This run uses the IHP SG13G2 PDK with a modified .lib file. The gates' delay, capacitance and power values were changed, so the results differ from those of the original IHP SG13G2. The other PDK files (.lef, .gds, wire RC) are unchanged.

--- src/rtl/chunked_adder_ctrl_pkg.sv ---
// chunked_adder_ctrl_pkg: shared state encoding and chunking helpers for multi-cycle arithmetic controllers
package chunked_adder_ctrl_pkg;
    typedef enum logic [1:0] {IDLE = 2'd0, RUN = 2'd1, DONE = 2'd2} state_t;
    function automatic int chunks(int w, int c);
        return w / c;
    endfunction
    function automatic bit width_ok(int w, int c);
        return c > 0 && w >= c && w % c == 0;
    endfunction
    function automatic int cnt_w(int n);
        return n > 1 ? $clog2(n) : 1;
    endfunction
endpackage

--- src/rtl/chunked_adder_ctrl_full_adder.sv ---
// full_adder: parameterised WIDTH-bit adder slice
// Ports: A, B (WIDTH) operands; Cin carry in; S (WIDTH) sum; Cout carry out of MSB.
module full_adder #(
    parameter int WIDTH = 4
) (
    input  logic [WIDTH-1:0] A,
    input  logic [WIDTH-1:0] B,
    input  logic             Cin,
    output logic [WIDTH-1:0] S,
    output logic             Cout
);
    assign {Cout, S} = (WIDTH+1)'(A) + (WIDTH+1)'(B) + (WIDTH+1)'(Cin);
endmodule

--- src/rtl/chunked_adder_ctrl.sv ---
// chunked_adder_ctrl: WIDTH-bit add done COUNT bits per cycle through one shared full_adder slice
// Ports: clk, rst (async, active-high); start/ready/busy/done handshake; A, B, Cin operands
// captured on the accepting edge; S, Cout registered result held until the next completion.
// Optional macro ADDSUB_SUB_EN adds input sub: when 1, computes A-B (Cout=1 means no borrow).
module chunked_adder_ctrl
    import chunked_adder_ctrl_pkg::*;
#(
    parameter int COUNT = 4,
    parameter int WIDTH = 16
) (
    input  logic             clk,
    input  logic             rst,
    input  logic             start,
    input  logic [WIDTH-1:0] A,
    input  logic [WIDTH-1:0] B,
    input  logic             Cin,
`ifdef ADDSUB_SUB_EN
    input  logic             sub,
`endif
    output logic             ready,
    output logic             busy,
    output logic             done,
    output logic [WIDTH-1:0] S,
    output logic             Cout
);
    localparam int CHUNKS = chunks(WIDTH, COUNT);
    localparam int CW     = cnt_w(CHUNKS);

    if (!width_ok(WIDTH, COUNT)) begin : g_width_check
        $error("chunked_adder_ctrl: WIDTH must be a positive multiple of COUNT");
    end

    state_t           r_state, w_next;
    logic [WIDTH-1:0] r_opa, r_opb, r_partial, r_s;
    logic [CW-1:0]    r_cnt;
    logic             r_carry, r_cout;
    logic [COUNT-1:0] w_slice_s;
    logic             w_slice_c, w_last;
    logic [WIDTH-1:0] w_partial, w_b_in;
    logic             w_c_in;

`ifdef ADDSUB_SUB_EN
    // Subtraction as A + ~B + 1.
    assign w_b_in = sub ? ~B : B;
    assign w_c_in = sub ? 1'b1 : Cin;
`else
    assign w_b_in = B;
    assign w_c_in = Cin;
`endif

    full_adder #(.WIDTH(COUNT)) u_slice (
        .A    (r_opa[COUNT-1:0]),
        .B    (r_opb[COUNT-1:0]),
        .Cin  (r_carry),
        .S    (w_slice_s),
        .Cout (w_slice_c)
    );

    // Slice result enters at the MSB end; after CHUNKS shifts chunk 0 sits at the LSB.
    // Written as a wide shift so WIDTH==COUNT needs no special case.
    assign w_partial = WIDTH'({w_slice_s, r_partial} >> COUNT);
    assign w_last    = r_cnt == CW'(CHUNKS - 1);

    always_ff @(posedge clk or posedge rst) begin
        if (rst) r_state <= IDLE;
        else     r_state <= w_next;
    end

    always_comb begin
        w_next = r_state == IDLE ? (start ? RUN : IDLE) :
                 r_state == RUN  ? (w_last ? DONE : RUN) : IDLE;
        ready  = r_state == IDLE;
        busy   = r_state == RUN;
        done   = r_state == DONE;
    end

    always_ff @(posedge clk or posedge rst) begin
        if (rst) begin
            r_opa     <= '0;
            r_opb     <= '0;
            r_carry   <= 1'b0;
            r_cnt     <= '0;
            r_partial <= '0;
            r_s       <= '0;
            r_cout    <= 1'b0;
        end else if (r_state == IDLE && start) begin
            r_opa     <= A;
            r_opb     <= w_b_in;
            r_carry   <= w_c_in;
            r_cnt     <= '0;
            r_partial <= '0;
        end else if (r_state == RUN) begin
            r_partial <= w_partial;
            r_opa     <= r_opa >> COUNT;
            r_opb     <= r_opb >> COUNT;
            r_carry   <= w_slice_c;
            r_cnt     <= r_cnt + CW'(1);
            if (w_last) begin
                r_s    <= w_partial;
                r_cout <= w_slice_c;
            end
        end
    end

    assign S    = r_s;
    assign Cout = r_cout;
endmodule

--- config.mk ---
export PLATFORM = ihp-sg13g2
export DESIGN_NAME = chunked_adder_ctrl
export DESIGN_NICKNAME = d
export VERILOG_FILES = /design/src/rtl/chunked_adder_ctrl_pkg.sv /design/src/rtl/chunked_adder_ctrl_full_adder.sv /design/src/rtl/chunked_adder_ctrl.sv
export SDC_FILE = /design/constraint.sdc
export NUM_CORES = 1
export LEC_CHECK = 0
export ABC_AREA = 1
export BUFFER_PORTS_ARGS = -buffer_cell sg13g2_buf_4
export CAP_MARGIN = 20
export CORE_ASPECT_RATIO = 0.7
export CORE_MARGIN = 24
export CORE_UTILIZATION = 55
export DETAILED_ROUTE_END_ITERATION = 10
export LIB_FILES = /design/modified/sg13g2_stdcell_typ_1p20V_25C.lib
export PLACE_DENSITY = 0.9
export REMOVE_ABC_BUFFERS = 1
export SYNTH_ARGS = -nofsm -noshare
export SYNTH_HDL_FRONTEND = slang
export SYNTH_SLANG_ARGS = --single-unit
--- constraint.sdc ---
create_clock -name clk -period 3.45 [get_ports clk]
set_input_delay 0.69 -clock clk [delete_from_list [all_inputs] [get_ports clk]]
set_output_delay 0.69 -clock clk [all_outputs]
set_load 0.1 [all_outputs]
--- ihp-sg13g2_excerpts/config.mk ---
# Some lines of ihp-sg13g2/config.mk
# The design's config.mk overrides what is set with ?=.
export DONT_USE_CELLS += \
sg13g2_lgcp_1 \
sg13g2_sighold \
sg13g2_slgcp_1 \
sg13g2_dfrbp_2
export IO_PLACER_V ?= Metal2
export IO_PLACER_H ?= Metal3
export MIN_ROUTING_LAYER    ?= Metal2
export MAX_ROUTING_LAYER    ?= Metal5
--- ihp-sg13g2_excerpts/tech.lef ---
# Some lines of ihp-sg13g2/lef/sg13g2_tech.lef
LAYER Metal2
  TYPE ROUTING ;
  DIRECTION VERTICAL ;
  PITCH 0.48 ;
  WIDTH 0.20 ;
END Metal2
LAYER Metal3
  TYPE ROUTING ;
  DIRECTION HORIZONTAL ;
  PITCH 0.42 ;
  WIDTH 0.20 ;
END Metal3
LAYER Metal4
  TYPE ROUTING ;
  DIRECTION VERTICAL ;
  PITCH 0.48 ;
  WIDTH 0.20 ;
END Metal4
LAYER Metal5
  TYPE ROUTING ;
  DIRECTION HORIZONTAL ;
  PITCH 0.42 ;
  WIDTH 0.20 ;
END Metal5
# Some lines of ihp-sg13g2/lef/sg13g2_stdcell.lef
SITE CoreSite
  CLASS CORE ;
  SIZE 0.48 BY 3.78 ;
END CoreSite
--- ihp-sg13g2_excerpts/setRC.tcl ---
# Some lines of ihp-sg13g2/setRC.tcl
# kohm/um and pF/um, for estimates until the routed wires are extracted.
set_layer_rc -layer Metal2 -resistance 2.53519E-03 -capacitance 1.69121E-04
set_layer_rc -layer Metal3 -resistance 1.54329E-03 -capacitance 1.82832E-04
set_layer_rc -layer Metal4 -resistance 6.31424E-04 -capacitance 1.66454E-04
set_layer_rc -layer Metal5 -resistance 6.84051E-04 -capacitance 8.57431E-05
set_wire_rc -signal -resistance 2.07259E-03 -capacitance 1.73072E-04
set_wire_rc -clock -resistance 2.48603E-03 -capacitance 1.44812E-04
--- ihp-sg13g2_excerpts/modified/cells.lib ---
/* modified .lib: these are not the original PDK's values */
/* An excerpt, not the whole library; the values are the modified ones that the flow read. Cells:
   for some kinds of gate, the type with the most instances after synthesis of the first run. Some
   cells of the worst setup path after synthesis of the first run are included. Some of that path's
   arcs have their delay table, with only the index points near the path's slews and loads. Further
   tables are examples, with their first few index points only. Other cells, attributes and tables
   are omitted. */
/* /design/modified/sg13g2_stdcell_typ_1p20V_25C.lib (modified) */
library (sg13g2_stdcell_typ_1p20V_25C) {
  delay_model : table_lookup;
  capacitive_load_unit (1,pf);
  leakage_power_unit : "1pW";
  time_unit : "1ns";
  voltage_unit : "1V";
  nom_voltage : 1.2;
  power_lut_template (POWER_7x7ds1) {
    variable_1 : input_transition_time;
    variable_2 : total_output_net_capacitance;
  }
  lu_table_template (TIMING_DELAY_7x7ds1) {
    variable_1 : input_net_transition;
    variable_2 : total_output_net_capacitance;
  }
  power_lut_template (passive_POWER_7x1ds1) {
    variable_1 : input_transition_time;
  }
  cell (sg13g2_a22oi_1) {
    area : 10.8486;
    cell_leakage_power : 161.083;
    pin (Y) {
      direction : "output";
      function : "!((A1*A2)+(B1*B2))";
      timing () {
        related_pin : "A1";
        timing_sense : negative_unate;
        timing_type : combinational;
        cell_rise (TIMING_DELAY_7x7ds1) {
          index_1 ("0.0186, 0.0966, 0.174");
          index_2 ("0.001, 0.0234");
          values ( \
            "0.0638089, 0.218949", \
            "0.096793, 0.25825", \
            "0.116408, 0.290963" \
          );
        }
      }
    }
    pin (A1) {
      direction : "input";
      capacitance : 0.00260703;
      rise_capacitance : 0.00258768;
      fall_capacitance : 0.00262639;
    }
    pin (A2) {
      direction : "input";
      capacitance : 0.00260038;
      rise_capacitance : 0.00264353;
      fall_capacitance : 0.00255724;
    }
    pin (B1) {
      direction : "input";
      capacitance : 0.00255181;
      rise_capacitance : 0.00266704;
      fall_capacitance : 0.00243659;
    }
    pin (B2) {
      direction : "input";
      capacitance : 0.00253293;
      rise_capacitance : 0.00258618;
      fall_capacitance : 0.00247968;
    }
  }
  cell (sg13g2_and2_1) {
    area : 9.072;
    cell_leakage_power : 243.57;
    pin (X) {
      direction : "output";
      function : "(A*B)";
      timing () {
        related_pin : "A";
        timing_sense : positive_unate;
        timing_type : combinational;
        cell_rise (TIMING_DELAY_7x7ds1) {
          index_1 ("0.0186, 0.0966");
          index_2 ("0.001, 0.0234, 0.039");
          values ( \
            "0.0662975, 0.135082, 0.178785", \
            "0.0984872, 0.168245, 0.211872" \
          );
        }
      }
    }
    pin (A) {
      direction : "input";
      capacitance : 0.00188149;
      rise_capacitance : 0.00188283;
      fall_capacitance : 0.00188015;
    }
    pin (B) {
      direction : "input";
      capacitance : 0.00187673;
      rise_capacitance : 0.00191623;
      fall_capacitance : 0.00183723;
    }
  }
  cell (sg13g2_buf_1) {
    area : 7.2576;
    cell_leakage_power : 93.7694;
    pin (X) {
      direction : "output";
      function : "A";
      timing () {
        related_pin : "A";
        timing_sense : positive_unate;
        timing_type : combinational;
        cell_rise (TIMING_DELAY_7x7ds1) {
          index_1 ("0.0186, 0.0966, 0.174");
          index_2 ("0.001, 0.0234");
          values ( \
            "0.0482099, 0.111856", \
            "0.0804851, 0.144751", \
            "0.100674, 0.165656" \
          );
        }
      }
    }
    pin (A) {
      direction : "input";
      capacitance : 0.00255763;
      rise_capacitance : 0.00259078;
      fall_capacitance : 0.00252448;
    }
  }
  cell (sg13g2_dfrbpq_1) {
    area : 48.9888;
    cell_leakage_power : 796.405;
    pin (Q) {
      direction : "output";
      function : "IQ";
      timing () {
        related_pin : "CLK";
        timing_sense : non_unate;
        timing_type : rising_edge;
        cell_rise (TIMING_DELAY_7x7ds1) {
          index_1 ("0.0186, 0.0966, 0.174");
          index_2 ("0.001, 0.0234");
          values ( \
            "0.200079, 0.283592", \
            "0.24817, 0.332419", \
            "0.281027, 0.36512" \
          );
        }
      }
    }
    pin (CLK) {
      direction : "input";
      capacitance : 0.00307434;
      rise_capacitance : 0.00329598;
      fall_capacitance : 0.00281577;
      internal_power () {
        rise_power (passive_POWER_7x1ds1) {
          index_1 ("0.0186, 0.0966, 0.174");
          values ( \
            "0.00784323, 0.00756895, 0.0075877" \
          );
        }
      }
    }
    pin (D) {
      direction : "input";
      capacitance : 0.00157578;
      rise_capacitance : 0.00156458;
      fall_capacitance : 0.00158699;
    }
    pin (RESET_B) {
      direction : "input";
      capacitance : 0.00564619;
      rise_capacitance : 0.00565721;
      fall_capacitance : 0.005637;
    }
    ff (IQ,IQN) {
      clear : "RESET_B'";
      clocked_on : "CLK";
      next_state : "D";
    }
  }
  cell (sg13g2_inv_1) {
    area : 5.4432;
    cell_leakage_power : 84.4243;
    pin (Y) {
      direction : "output";
      function : "!(A)";
    }
    pin (A) {
      direction : "input";
      capacitance : 0.0030395;
      rise_capacitance : 0.00309435;
      fall_capacitance : 0.00298465;
    }
  }
  cell (sg13g2_inv_2) {
    area : 7.2576;
    pin (Y) {
      direction : "output";
      function : "!(A)";
      timing () {
        related_pin : "A";
        timing_sense : negative_unate;
        timing_type : combinational;
        cell_fall (TIMING_DELAY_7x7ds1) {
          index_1 ("0.0186, 0.0966");
          index_2 ("0.001, 0.0468, 0.078");
          values ( \
            "0.02457, 0.101767, 0.150742", \
            "0.0485897, 0.166494, 0.220157" \
          );
        }
      }
    }
    pin (A) {
      direction : "input";
      capacitance : 0.00601537;
      rise_capacitance : 0.00612298;
      fall_capacitance : 0.00590775;
    }
  }
  cell (sg13g2_mux2_1) {
    area : 18.144;
    cell_leakage_power : 332.558;
    pin (X) {
      direction : "output";
      function : "(!S*A0)+(S*A1)";
      timing () {
        related_pin : "A0";
        timing_sense : positive_unate;
        timing_type : combinational;
        cell_rise (TIMING_DELAY_7x7ds1) {
          index_1 ("0.0186, 0.0966, 0.174");
          index_2 ("0.001, 0.0234");
          values ( \
            "0.093315, 0.176728", \
            "0.135262, 0.219067", \
            "0.163806, 0.248666" \
          );
        }
      }
    }
    pin (A0) {
      direction : "input";
      capacitance : 0.00233566;
      rise_capacitance : 0.00237133;
      fall_capacitance : 0.00229999;
    }
    pin (A1) {
      direction : "input";
      capacitance : 0.00242307;
      rise_capacitance : 0.0024586;
      fall_capacitance : 0.00238755;
    }
    pin (S) {
      direction : "input";
      capacitance : 0.00424226;
      rise_capacitance : 0.00428114;
      fall_capacitance : 0.00420339;
    }
  }
  cell (sg13g2_nand2_1) {
    area : 7.2576;
    cell_leakage_power : 115.369;
    pin (Y) {
      direction : "output";
      function : "!(A*B)";
      timing () {
        related_pin : "A";
        timing_sense : negative_unate;
        timing_type : combinational;
        cell_rise (TIMING_DELAY_7x7ds1) {
          index_1 ("0.0186, 0.0966, 0.174");
          index_2 ("0.001, 0.0234");
          values ( \
            "0.0338498, 0.129422", \
            "0.0651213, 0.192974", \
            "0.0807272, 0.243329" \
          );
        }
      }
      internal_power () {
        related_pin : "B";
        rise_power (POWER_7x7ds1) {
          index_1 ("0.0186, 0.0966, 0.174");
          index_2 ("0.001, 0.0234, 0.039");
          values ( \
            "0.0010358, 0.00111414, 0.00110104", \
            "0.000954796, 0.00104186, 0.00104462", \
            "0.00101657, 0.00100911, 0.00102882" \
          );
        }
      }
    }
    pin (A) {
      direction : "input";
      capacitance : 0.00291479;
      rise_capacitance : 0.00295692;
      fall_capacitance : 0.00287266;
    }
    pin (B) {
      direction : "input";
      capacitance : 0.0030079;
      rise_capacitance : 0.00312699;
      fall_capacitance : 0.0028888;
    }
  }
  cell (sg13g2_nor2_1) {
    area : 7.2576;
    cell_leakage_power : 101.167;
    pin (Y) {
      direction : "output";
      function : "!(A+B)";
      timing () {
        related_pin : "B";
        timing_sense : negative_unate;
        timing_type : combinational;
        cell_rise (TIMING_DELAY_7x7ds1) {
          index_1 ("0.0186, 0.0966");
          index_2 ("0.0648, 0.108, 0.18");
          values ( \
            "0.580842, 0.935846, 1.52687", \
            "0.632286, 0.987888, 1.57959" \
          );
        }
      }
    }
    pin (A) {
      direction : "input";
      capacitance : 0.00319271;
      rise_capacitance : 0.00316279;
      fall_capacitance : 0.00322264;
    }
    pin (B) {
      direction : "input";
      capacitance : 0.00306501;
      rise_capacitance : 0.00314241;
      fall_capacitance : 0.00298761;
    }
  }
  cell (sg13g2_o21ai_1) {
    area : 9.072;
    cell_leakage_power : 140.57;
    pin (Y) {
      direction : "output";
      function : "!((A1+A2)*B1)";
      timing () {
        related_pin : "A1";
        timing_sense : negative_unate;
        timing_type : combinational;
        cell_rise (TIMING_DELAY_7x7ds1) {
          index_1 ("0.0186, 0.0966, 0.174");
          index_2 ("0.001, 0.0234");
          values ( \
            "0.0695152, 0.232572", \
            "0.0991622, 0.266273", \
            "0.118439, 0.295116" \
          );
        }
      }
      internal_power () {
        related_pin : "B1";
        rise_power (POWER_7x7ds1) {
          index_1 ("0.0186, 0.0966, 0.174");
          index_2 ("0.001, 0.0234, 0.039");
          values ( \
            "0.00134639, 0.00175468, 0.00174862", \
            "0.00122446, 0.00156704, 0.00159802", \
            "0.00134234, 0.00145203, 0.00156044" \
          );
        }
      }
    }
    pin (A1) {
      direction : "input";
      capacitance : 0.00259609;
      rise_capacitance : 0.00266742;
      fall_capacitance : 0.00252477;
    }
    pin (A2) {
      direction : "input";
      capacitance : 0.00257226;
      rise_capacitance : 0.00271621;
      fall_capacitance : 0.00242832;
    }
    pin (B1) {
      direction : "input";
      capacitance : 0.00247142;
      rise_capacitance : 0.00254071;
      fall_capacitance : 0.00240212;
    }
  }
  cell (sg13g2_or2_1) {
    area : 9.072;
    cell_leakage_power : 111.448;
    pin (X) {
      direction : "output";
      function : "(A+B)";
      timing () {
        related_pin : "A";
        timing_sense : positive_unate;
        timing_type : combinational;
        cell_rise (TIMING_DELAY_7x7ds1) {
          index_1 ("0.0186, 0.0966, 0.174");
          index_2 ("0.001, 0.0234");
          values ( \
            "0.0496027, 0.10766", \
            "0.0823068, 0.140825", \
            "0.103397, 0.16268" \
          );
        }
      }
    }
    pin (A) {
      direction : "input";
      capacitance : 0.00274031;
      rise_capacitance : 0.00272982;
      fall_capacitance : 0.00275079;
    }
    pin (B) {
      direction : "input";
      capacitance : 0.0025498;
      rise_capacitance : 0.00260735;
      fall_capacitance : 0.00249225;
    }
  }
  cell (sg13g2_xnor2_1) {
    area : 14.5152;
    cell_leakage_power : 167.5;
    pin (Y) {
      direction : "output";
      function : "!(A^B)";
      timing () {
        related_pin : "A";
        timing_sense : non_unate;
        timing_type : combinational;
        cell_rise (TIMING_DELAY_7x7ds1) {
          index_1 ("0.0186, 0.0966, 0.174");
          index_2 ("0.001, 0.0234, 0.039");
          values ( \
            "0.0756106, 0.259117, 0.384122", \
            "0.113894, 0.30383, 0.429342", \
            "0.137676, 0.34245, 0.469046" \
          );
        }
      }
    }
    pin (A) {
      direction : "input";
      capacitance : 0.00539692;
      rise_capacitance : 0.00542878;
      fall_capacitance : 0.00536506;
    }
    pin (B) {
      direction : "input";
      capacitance : 0.00488478;
      rise_capacitance : 0.00490523;
      fall_capacitance : 0.00486433;
    }
  }
}
# results with the modified .lib
# Cells and area after synthesis of the first run, for the excerpt's cell types
[synth_cells_by_type]
columns = ["lib_cell", "n", "total_area_um2"]
rows = [
  ["dfrbpq_1", 66, 3233.3],
  ["o21ai_1", 51, 462.7],
  ["nand2_1", 44, 319.3],
  ["inv_1", 39, 212.3],
  ["a22oi_1", 21, 227.8],
  ["nor2_1", 8, 58.1],
  ["buf_1", 6, 43.5],
  ["xnor2_1", 5, 72.6],
  ["mux2_1", 4, 72.6],
  ["inv_2", 2, 14.5],
  ["and2_1", 1, 9.1],
  ["or2_1", 1, 9.1],
  ["other types (11)", 30, 315.7],
  ["all cells", 278, 5050.5],
]

# Slew, load and delay along the worst setup path after synthesis of the first run
# No wires, ideal clock.
[synth_launch]
kind = "reg2out"
launch_clock_arrival_ns = 0.0000
[synth_arcs]
columns = ["lib_cell", "pins", "edges", "input_slew_ns", "load_pF", "cell_delay_ns", "out_arrival_ns"]
rows = [
  ["dfrbpq_1", "CLK->Q", "rise->rise", 0.0000, 0.0122, 0.2302, 0.2302],
  ["inv_2", "A->Y", "rise->fall", 0.0768, 0.0085, 0.0602, 0.2904],
  ["nor2_1", "B->Y", "fall->rise", 0.0414, 0.1000, 0.8853, 1.1757],
]
[synth_path_end]
arrival_time_ns = 1.1757
required_time_ns = 2.7600
path_slack_ns = 1.5843

# results with the modified .lib
==> metrics.cfg, run 1 <==
[timing]
fin_crit_sh=0.5328
timing.hold.ws_ps=379.8
relSlewSlack=0.8698
period_minus_slack_ps=1838
tns_ps=0
drv_slew=0
hold_viol=0
fin_worst_skew_ps=12.69
finalSetupViolations=0
tightest_slew_ps=326.5
drv_fanout=1
fmax_ghz=0.5440
rsz0062_at_grt=false

[grt]
grt_overflow=0
first_global_vias=2344
grt_pass1_wl_mm=15.06
grt_antenna_before_repair=0
grtUsageTotal=0.06536
grt_max_degree=17

[yosys]
synth_largest_area_cell=dfrbpq_1
ys_ff_latch=66
ys_types=23
synth_comb_area_leader=compound AO/OA/AOI/OAI gates
synth.avg_cell_area_um2=18.17
synth.most_common_cell=dfrbpq_1
synthTopCellsByArea=dfrbpq_1 64%, o21ai_1 9.2%, nand2_1 6.3%
synth_common_cells=66 x dfrbpq_1, 51 x o21ai_1, 44 x nand2_1, 39 x inv_1, 21 x a22oi_1
yosys_warnings=1
ys.flop_type=dfrbpq_1
synth_compound_area_frac=0.1554
yosys.area_share.simple=0.09772
synth_xor_area_frac=0.02012
muxShareOfSynthArea=0.01437
syn_area_um2=5051
netlist_instances=278
netlist.area_leader.share=0.6402
yosysSeqAreaShare=0.6402

[hold_path]
hp-class=reg -> reg
min_from=r_partial[8]

[worst_setup_path]
crit_fanout=7
cp-end-kind=output port
cpLargestDelayFamily=buffers and inverters
cp-start-kind=flop
r2r-start=r_state[1]
critical_path.n_buffers_inverters=2
cp.arrival_ps=1150
worstSetupPathType=reg -> out
crit_start=r_state[0]
required_ps=2760
crit_chain=nand2_2 -> inv_4 -> buf_4
slowest_stage=dfrbpq_1
max_stage_delay_ps=270

[floorplan]
tap-cell-count=0
initial_core_util=0.5849
row_count=20
dieHeight_um=128.2
dieArea_um2=20840
core_area_um2=8637
io_pins=56
die_w_um=162.5

[cts]
ctsResizeCount=0
cts_buffer_depth=2
clk_pin_slew_worst_paths_ps=30
clk_latency_ps=340
ctsHoldBuffers=0
cts.sinks=66
cts_tree=done
cts_root_buffer=buf_4
postCtsSetupBuffers=0
h-tree-depth=4
cts-buffers-inserted=17

[routing]
drt_iter0_drc=140
via_per_inst=5.861
drc=0
antenna_left=0
wl_mm=9.373
wire_per_inst_um=24.54
firstDrtPassIters=5
vias=2239

[pwr]
power_frac_comb=0.379
p_seq_frac=0.449
p_switching_mw=1.134
p_int_mw=1.548
sw_frac_of_total=0.4228
pwr-share-clk=0.172
leakage_nw=190.7
vdd_drop_max_v=0.006723
powerDensity_nw_per_um2=417.5
power_mw=2.681

[status]
status=finished with violations
violations=max-fanout violations

[finish]
nets=406
n_antenna_cell=0
num-fill-cells=356
area_growth_syn_to_layout_pct=27.16
final_cells=382
drive_gt1_frac=0.2120

[place]
gp_congestion=0.5113
dpl.cell_count=351
dp.final_hpwl_mm=7.208
port_buffers=55

[run]
cap_violations=0

[path summary, 6_finish.rpt]
check	cells past startpoint	slack, ps	end
setup / recovery	3	1610	busy
hold / removal	2	380	r_partial[4]
setup reg to reg	9	1810	r_partial[9]
hold reg to reg	2	380	r_partial[4]
max in group asynchronous	5	1800	S[13]
min in group asynchronous	2	900	r_opb[6]
[stage by stage]
stage          instance area (um2)  setup slack, ps  utilization
2_1_floorplan                 4946            612.3            -
4_1_cts                       6423             1597       0.7437
3_5_place_dp                  5955             1462       0.6895
6_report                      6423             1612       0.7437
5_1_grt                       6423             1508       0.7437
3_3_place_gp                  5955             1496       0.6895
[final cells by class]
| type | count | area, um2 | area share |
|---|---|---|---|
| Multi-Input combinational cell | 157 | 1453 | 0.2263 |
| Clock inverter | 14 | 76.20 | 0.01186 |
| Timing Repair Buffer | 84 | 1009 | 0.1571 |
| Clock buffer | 17 | 391.9 | 0.06102 |
| Sequential cell | 66 | 3233 | 0.5034 |
| Inverter | 44 | 259.5 | 0.04040 |
[kinds of logic (layout without fill, tap and decap cells)]
logic type	Yosys count	count (layout)
AO/OA/AOI/OAI	82	82
XOR/XNOR	7	7
buffers and inverters	55	159
flip-flops	66	66
multiplexers	4	4
AND/OR/NAND/NOR	64	64
[power groups by stage]
stage	Combinational (mW)	Sequential [mW]	Clock [mW]
5_1_grt	1.12	1.23	0.503
6_report	1.01	1.20	0.462
3_3_place_gp	0.975	1.20	0
4_1_cts	1.02	1.21	0.467
2_1_floorplan	0.446	1.46	0
3_5_place_dp	1.01	1.21	0
[state kept, by name, indices dropped and copies added (netlist names)]
name	cells
r_state	2
r_carry	1
r_cnt	2
S	16
r_partial	12
r_opb	16
Cout	1
r_opa	16
[per-layer routing]
layer | global-route usage | wire length [um] | up-vias | share of wire
Metal1 | - | - | 1165 | -
Metal2 | 0.1573 | 4839 | 1026 | 0.52
Metal3 | 0.1097 | 4381 | 48 | 0.47
Metal4 | 0 | 152 | 0 | 0.016
Metal5 | 0 | 0 | - | 0
[worst min-delay path: cells and delay by family, from the launching register on]
kind               cells  cell delay [ps]
and+or+nand+nor        1               60
DFF                    1              230
AOI/OAI and AO/OA      1               50
[cells in the final DEF (no fill, tap or decap), types with 2 or more instances in the layout]
master    Yosys  layout
nand2_1      44      44
a22oi_1      21      21
mux2_1        4       4
nand3_1       4       4
xor2_1        2       2
xnor2_1       5       5
a21oi_1       9       9
nor2_2        3       3
inv_2         2       2
dfrbpq_1     66      66
inv_1        39      53
nor2_1        8       8
buf_8         0      16
buf_4         3      56
buf_1         6      29
inv_4         3       3
o21ai_1      51      51
Power figures use the tool's default switching activity.
==> run 2, diff against run 1 <==
==> constraint.sdc (replaced) <==
create_clock -name clk -period 1.8 [get_ports clk]
set_input_delay 0.36 -clock clk [delete_from_list [all_inputs] [get_ports clk]]
set_output_delay 0.36 -clock clk [all_outputs]
set_load 0.1 [all_outputs]
# results with the modified .lib
==> metrics.cfg, run 2 (same netlist as run 1, synthesis figures left out) <==
[cts]
cts_root_buffer=buf_4  ; unchanged
cts_buffer_depth=2  ; unchanged
cts_tree=done  ; unchanged
ctsHoldBuffers=0  ; unchanged
ctsResizeCount=0  ; unchanged
h-tree-depth=4  ; unchanged
clk_pin_slew_worst_paths_ps=30  ; about the same
clk_latency_ps=330  ; was 340 ps
cts-buffers-inserted=17  ; unchanged
cts.sinks=66  ; unchanged
postCtsSetupBuffers=0  ; unchanged

[routing]
wl_mm=10.48  ; was 9.373 mm
firstDrtPassIters=4  ; was 5
drc=0  ; unchanged
dr_wl_metal4_um=383  ; was 152 um
via_per_inst=5.990  ; was 5.861
vias=2306  ; was 2239
antenna_left=0  ; unchanged
wl_metal2_mm=5.307  ; was 4.839 mm
drt_iter0_drc=177  ; was 140
wire_per_inst_um=27.21  ; was 24.54 um
wl_metal3_mm=4.757  ; was 4.381 mm

[place]
gp_congestion=0.5154  ; was 0.5113
dp.final_hpwl_mm=7.849  ; was 7.208 mm
placed_area_um2=5978  ; was 5955 um2
port_buffers=55  ; unchanged

[timing]
fmax_ghz=0.5956
drv_slew=0  ; unchanged
tns_ps=0  ; unchanged
fin_worst_skew_ps=2.529  ; was 12.69 ps
tightest_slew_ps=252.2  ; was 326.5 ps
drv_fanout=1  ; unchanged
hold_viol=0  ; unchanged
fin_crit_sh=0.9327
period_minus_slack_ps=1679
relSlewSlack=0.8994  ; was 0.8698
finalSetupViolations=0  ; unchanged
rsz0062_at_grt=false  ; unchanged

[pwr]
sw_frac_of_total=0.4302  ; was 0.4228
p_int_mw=2.967  ; was 1.548 mW
power_mw=5.208  ; was 2.681 mW
power_frac_comb=0.384  ; was 0.379
p_seq_frac=0.445  ; was 0.449
p_switching_mw=2.241  ; was 1.134 mW
powerDensity_nw_per_um2=807.9  ; was 417.5 nW/um2
leakage_nw=191.7  ; was 190.7 nW
pwr-share-clk=0.171  ; was 0.172
vdd_drop_max_v=0.01003  ; was 0.006723 V

[worst_setup_path]
crit_chain=inv_2 -> nand2_2 -> inv_4 -> buf_1 -> buf_4  ; was nand2_2 -> inv_4 -> buf_4
cp.arrival_ps=1320  ; was 1150 ps
rrSetupSlack_ps=300  ; was 1810 ps
reg2regPathDepth=8  ; was 9
r2r-start=r_state[1]  ; unchanged
slowest_stage=dfrbpq_1  ; unchanged
critical_path.n_buffers_inverters=4  ; was 2
cp-end-kind=output port  ; unchanged
crit_fanout=8  ; was 7
rr_endpoint=r_opb[3]  ; was r_partial[9]
required_ps=1440  ; was 2760 ps
cp-start-kind=flop  ; unchanged
crit_start=r_state[1]  ; was r_state[0]
max_stage_delay_ps=250  ; was 270 ps
worstSetupPathType=reg -> out  ; unchanged
cpLargestDelayFamily=buffers and inverters  ; unchanged

[floorplan]
dieArea_um2=20840  ; unchanged
die_w_um=162.5  ; unchanged
initial_core_util=0.5849  ; unchanged
tap-cell-count=0  ; unchanged
row_count=20  ; unchanged
io_pins=56  ; unchanged
core_area_um2=8637  ; unchanged
dieHeight_um=128.2  ; unchanged

[grt]
grt_antenna_before_repair=0  ; unchanged
grtUsageTotal=0.07360  ; was 0.06536
grt_overflow=0  ; unchanged
grt_max_degree=17  ; unchanged
grt_pass1_wl_mm=16.77  ; was 15.06 mm
first_global_vias=2463  ; was 2344

[finish]
num-fill-cells=342  ; was 356
nets=409  ; was 406
fin_area_um2=6447  ; was 6423 um2
final_cell_mix=66 x dfrbpq_1, 56 x buf_4, 53 x inv_1, 51 x o21ai_1, 44 x nand2_1  ; unchanged
area_growth_syn_to_layout_pct=27.62  ; was 27.16%
drive_gt1_frac=0.2130  ; was 0.2120
n_antenna_cell=0  ; unchanged
final_common_cell=dfrbpq_1  ; unchanged

[hold_path]
min_from=A[12]  ; was r_partial[8]
worst_hold_path.endpoint=r_opa[12]  ; was r_partial[4]
holdPathStages=3  ; was 2
hp-class=in -> reg  ; was reg -> reg

[run]
cap_violations=0  ; unchanged

[status]
status=finished with violations  ; unchanged
violations=max-fanout violations  ; unchanged

-- run 2: power groups by stage --
stage	clock network, mW	registers (mW)	logic (mW)
after detailed placement	0	2.33	1.97
after floorplan	0	2.80	0.855
after global placement	0	2.29	1.88
after CTS	0.903	2.32	2.00
final	0.891	2.32	2.00
after global routing	0.971	2.37	2.19
-- run 2: final cells by class --
cell class / count / area, um2 / area share
sequential: 66 / 3233 / 0.5015
clock inverter: 14 / 76.20 / 0.01182
inverter: 44 / 259.5 / 0.04025
multi-input combinational: 157 / 1453 / 0.2254
clock buffer: 17 / 391.9 / 0.06079
timing repair buffer: 87 / 1032 / 0.1601
-- run 2: worst register-to-register path, stage by stage (launching register included) --
cell and delay (ps):
dfrbpq_1 250, inv_2 70, nand2_2 210, inv_4 80, buf_1 170, buf_1 190
buf_1 180, a22oi_1 130, o21ai_1 60
-- run 2: layer usage --
layer / track usage / part of all wire / vias up
Metal1: - / - / 1170
Metal2: 0.1817 / 0.51 / 1057
Metal3: 0.1185 / 0.45 / 74
Metal4: 0.002232 / 0.037 / 5
Metal5: 0 / 0.0028 / -
-- run 2: worst max path at each step --
stage,endpoint,slack (ps),depth (start not counted)
global route,busy,5,5
detailed placement,S[2],360,7
finish,busy,120,5
floorplan,Cout,-710,1
global placement,S[0],420,7
CTS,busy,130,4
-- run 2: through the flow --
step | utilization | setup slack, ps | cells | hold WS (ps)
after floorplan | - | -707.7 | 267 | 349.5
after global placement | 0.6922 | 423.4 | 354 | 361.0
after detailed placement | 0.6922 | 358.1 | 354 | 362.9
after CTS | 0.7464 | 125.3 | 385 | 203.2
after global routing | 0.7464 | 4.904 | 385 | 202.3
final | 0.7464 | 121.1 | 385 | 214.1
==> run 3, diff against run 2 <==
--- a/config.mk
+++ b/config.mk
@@ -13,8 +13,10 @@
 export CORE_UTILIZATION = 55
 export DETAILED_ROUTE_END_ITERATION = 10
 export LIB_FILES = /design/modified/sg13g2_stdcell_typ_1p20V_25C.lib
-export PLACE_DENSITY = 0.9
+export PLACE_DENSITY = 0.88
 export REMOVE_ABC_BUFFERS = 1
+export SETUP_SLACK_MARGIN = 0.5
 export SYNTH_ARGS = -nofsm -noshare
 export SYNTH_HDL_FRONTEND = slang
+export SYNTH_HIERARCHICAL = 1
 export SYNTH_SLANG_ARGS = --single-unit
# results with the modified .lib
==> metrics.cfg, run 3 <==
[grt]
grt_pass1_wl_mm=17.05  ; was 16.77 mm
first_global_vias=2692  ; was 2463
grt_antenna_before_repair=0  ; unchanged
grtUsageTotal=0.06778  ; was 0.07360
grt_max_degree=17  ; unchanged
grt_overflow=0  ; unchanged

[worst_setup_path]
required_ps=1970  ; was 1440 ps
worstSetupPathType=reg -> reg  ; was reg -> out
rr_endpoint=S[14]  ; was r_opb[3]
rrSetupSlack_ps=430  ; was 300 ps
cp.arrival_ps=1540  ; was 1320 ps
endpoint=S[14]  ; was busy
reg2regPathDepth=7  ; was 8
cp-start-kind=flop  ; unchanged
crit_fanout=3  ; was 8
cp-end-kind=flop  ; was output port
crit_start=r_opa[0]  ; was r_state[1]
r2r-start=r_opa[0]  ; was r_state[1]

[pwr]
pwr-share-clk=0.173  ; was 0.171
power_mw=5.088  ; was 5.208 mW
power_frac_comb=0.386  ; was 0.384
powerDensity_nw_per_um2=701.6  ; was 807.9 nW/um2
p_switching_mw=2.164  ; was 2.241 mW
leakage_nw=205.9  ; was 191.7 nW
sw_frac_of_total=0.4254  ; was 0.4302
vdd_drop_max_v=0.01343  ; was 0.01003 V
p_seq_frac=0.441  ; was 0.445
p_int_mw=2.923  ; was 2.967 mW

[timing]
fin_crit_sh=0.7625  ; was 0.9327
relSlewSlack=0.8680  ; was 0.8994
period_minus_slack_ps=1372  ; was 1679 ps
finalSetupViolations=0  ; unchanged
drv_slew=0  ; unchanged
fin_worst_skew_ps=3.993  ; was 2.529 ps
drv_fanout=1  ; unchanged
hold_viol=0  ; unchanged
rsz0062_at_grt=true  ; was false
tightest_slew_ps=330.9  ; was 252.2 ps
fmax_ghz=0.7286  ; was 0.5956 GHz

[yosys]
netlist_instances=352  ; was 278
synthTopCellsByArea=dfrbpq_1 58%, nand2_1 12%, o21ai_1 6.7%  ; was dfrbpq_1 64%, o21ai_1 9.2%, nand2_1 6.3%
synth_comb_area_leader=simple AND/OR/NAND/NOR gates  ; was compound AO/OA/AOI/OAI gates
yosys.area_share.simple=0.2354  ; was 0.09772
muxShareOfSynthArea=0  ; was 0.01437
synth.most_common_cell=nand2_1  ; was dfrbpq_1
yosys_warnings=4  ; was 1
synth_common_cells=93 x nand2_1, 66 x dfrbpq_1, 64 x inv_1, 41 x o21ai_1  ; was 66 x dfrbpq_1, 51 x o21ai_1, 44 x nand2_1, 39 x inv_1, 21 x a22oi_1
ys_types=20  ; was 23
netlist.area_leader.share=0.5793  ; was 0.6402
syn_area_um2=5581  ; was 5051 um2
yosysSeqAreaShare=0.5793  ; was 0.6402
synth_xor_area_frac=0.01821  ; was 0.02012
ys_ff_latch=66  ; unchanged
synth.avg_cell_area_um2=15.86  ; was 18.17 um2
synth_compound_area_frac=0.07510  ; was 0.1554
synth_largest_area_cell=dfrbpq_1  ; unchanged
ys.flop_type=dfrbpq_1  ; unchanged

[cts]
cts.sinks=66  ; unchanged
cts_buffer_depth=2  ; unchanged
cts_root_buffer=buf_4  ; unchanged
clk_latency_ps=330  ; about the same
h-tree-depth=4  ; unchanged
cts_tree=done  ; unchanged
clk_pin_slew_worst_paths_ps=30  ; about the same
cts-buffers-inserted=17  ; unchanged

[routing]
wl_mm=11.36  ; was 10.48 mm
antenna_left=0  ; unchanged
vias=2667  ; was 2306
wire_per_inst_um=23.86  ; was 27.21 um
drc=0  ; unchanged
firstDrtPassIters=4  ; unchanged
via_per_inst=5.603  ; was 5.990
wl_metal2_mm=5.853  ; was 5.307 mm
drt_iter0_drc=143  ; was 177
dr_wl_metal4_um=452  ; was 383 um
wl_metal3_mm=5.008  ; was 4.757 mm

[floorplan]
tap-cell-count=0  ; unchanged
die_w_um=168.4  ; was 162.5 um
io_pins=56  ; unchanged
dieArea_um2=22280  ; was 20840 um2
row_count=21  ; was 20
initial_core_util=0.5859  ; was 0.5849
dieHeight_um=132.3  ; was 128.2 um
core_area_um2=9526  ; was 8637 um2

[run]
cap_violations=0  ; unchanged

[finish]
final_cell_mix=92 x nand2_1, 77 x inv_1, 61 x dfrbpq_1, 53 x buf_4, 43 x buf_1  ; was 66 x dfrbpq_1, 56 x buf_4, 53 x inv_1, 51 x o21ai_1, 44 x nand2_1
n_antenna_cell=0  ; unchanged
final_cells=476  ; was 385
drive_gt1_frac=0.2080  ; was 0.2130
fin_area_um2=7252  ; was 6447 um2
final_common_cell=nand2_1  ; was dfrbpq_1
area_growth_syn_to_layout_pct=29.94  ; was 27.62%
nets=500  ; was 409

[status]
status=finished with violations  ; unchanged
violations=max-fanout violations  ; unchanged

[place]
port_buffers=55  ; unchanged
gp_congestion=0.5096  ; was 0.5154
dpl.cell_count=429  ; was 354
dp.final_hpwl_mm=8.018  ; was 7.849 mm
placed_area_um2=6574  ; was 5978 um2

[hold_path]
holdPathStages=3  ; unchanged
hp-class=in -> reg  ; unchanged

==> run 3: cell count changes in the layout (fill, tap and decap cells not counted), moves of 10 or more <==
cell	before	now
nand2_1	44	92
or3_1	0	25
inv_1	53	77
a22oi_1	21	0
nand3_1	4	25
buf_1	31	43
o21ai_1	51	41
==> run 3: worst min path at each step <==
stage                             from   endpoint
final                            A[14]  r_opa[14]
after global routing             A[12]  r_opa[12]
after floorplan               r_cnt[1]   r_cnt[1]
after CTS                        B[15]  r_opb[15]
after detailed placement  r_partial[8]       S[4]
after global placement        r_cnt[1]   r_cnt[1]
==> run 3: what timing repair did <==
| item | 4_1_cts | 5_1_grt |
|---|---|---|
| hold buffers | 0 | 0 |
| pin swaps | 7 | 9 |
| resized for setup | 11 | 8 |
| setup buffers | 7 | 9 |
| endpoints found under the setup margin | 17 | 18 |
==> run 3: stage by stage <==
stage / utilization / hold WS (ps) / setup WS [ps] / TNS, ps
global route: 0.7613 / 205.4 / 351.0 / 0
global placement: 0.6901 / 344.5 / 458.1 / 0
CTS: 0.7486 / 215.2 / 418.2 / 0
detailed placement: 0.6901 / 365.4 / 333.4 / 0
finish: 0.7613 / 221.9 / 427.6 / 0
floorplan: - / 329.9 / -707.7 / -49780
==> run 3: final cells by class <==
type,instances,area [um2]
repair buffers,109,1332
fillers,382,2273
multi-input cells,205,1845
flip-flops and latches,66,3242
inverters,65,364.7
clock inverters,14,76.20
clock buffers,17,391.9
==> run 3: cell families (layout without fill, tap and decap cells) <==
family                 count (synthesis)  after routing
buffers and inverters                 81            205
flip-flops                            66             66
XOR/XNOR                               7              7
AO/OA/AOI/OAI                         45             45
AND/OR/NAND/NOR                      153            153
==> run 3: routing by layer <==
metal   up-vias  share of wire  GRT usage
Metal3       71           0.44     0.1129
Metal5        -         0.0036          0
Metal2     1209           0.52     0.1603
Metal1     1383              -          -
Metal4        4          0.040   0.003428
==> run 3: power by group through the flow <==
| stage | Clock [mW] | Sequential [mW] | Combinational [mW] |
|---|---|---|---|
| 2_1_floorplan | 0 | 2.70 | 0.753 |
| 3_3_place_gp | 0 | 2.21 | 1.72 |
| 3_5_place_dp | 0 | 2.23 | 1.78 |
| 4_1_cts | 0.887 | 2.24 | 1.86 |
| 5_1_grt | 0.960 | 2.29 | 2.13 |
| 6_report | 0.880 | 2.24 | 1.96 |
==> run 3: worst max-delay path, stage by stage (launching register included) <==
cell and delay [ps]:
dfrbpq_2 250, or2_1 90, a21oi_2 90, o21ai_1 170
buf_1 120, xor2_1 260, nand2_1 160, o21ai_1 70
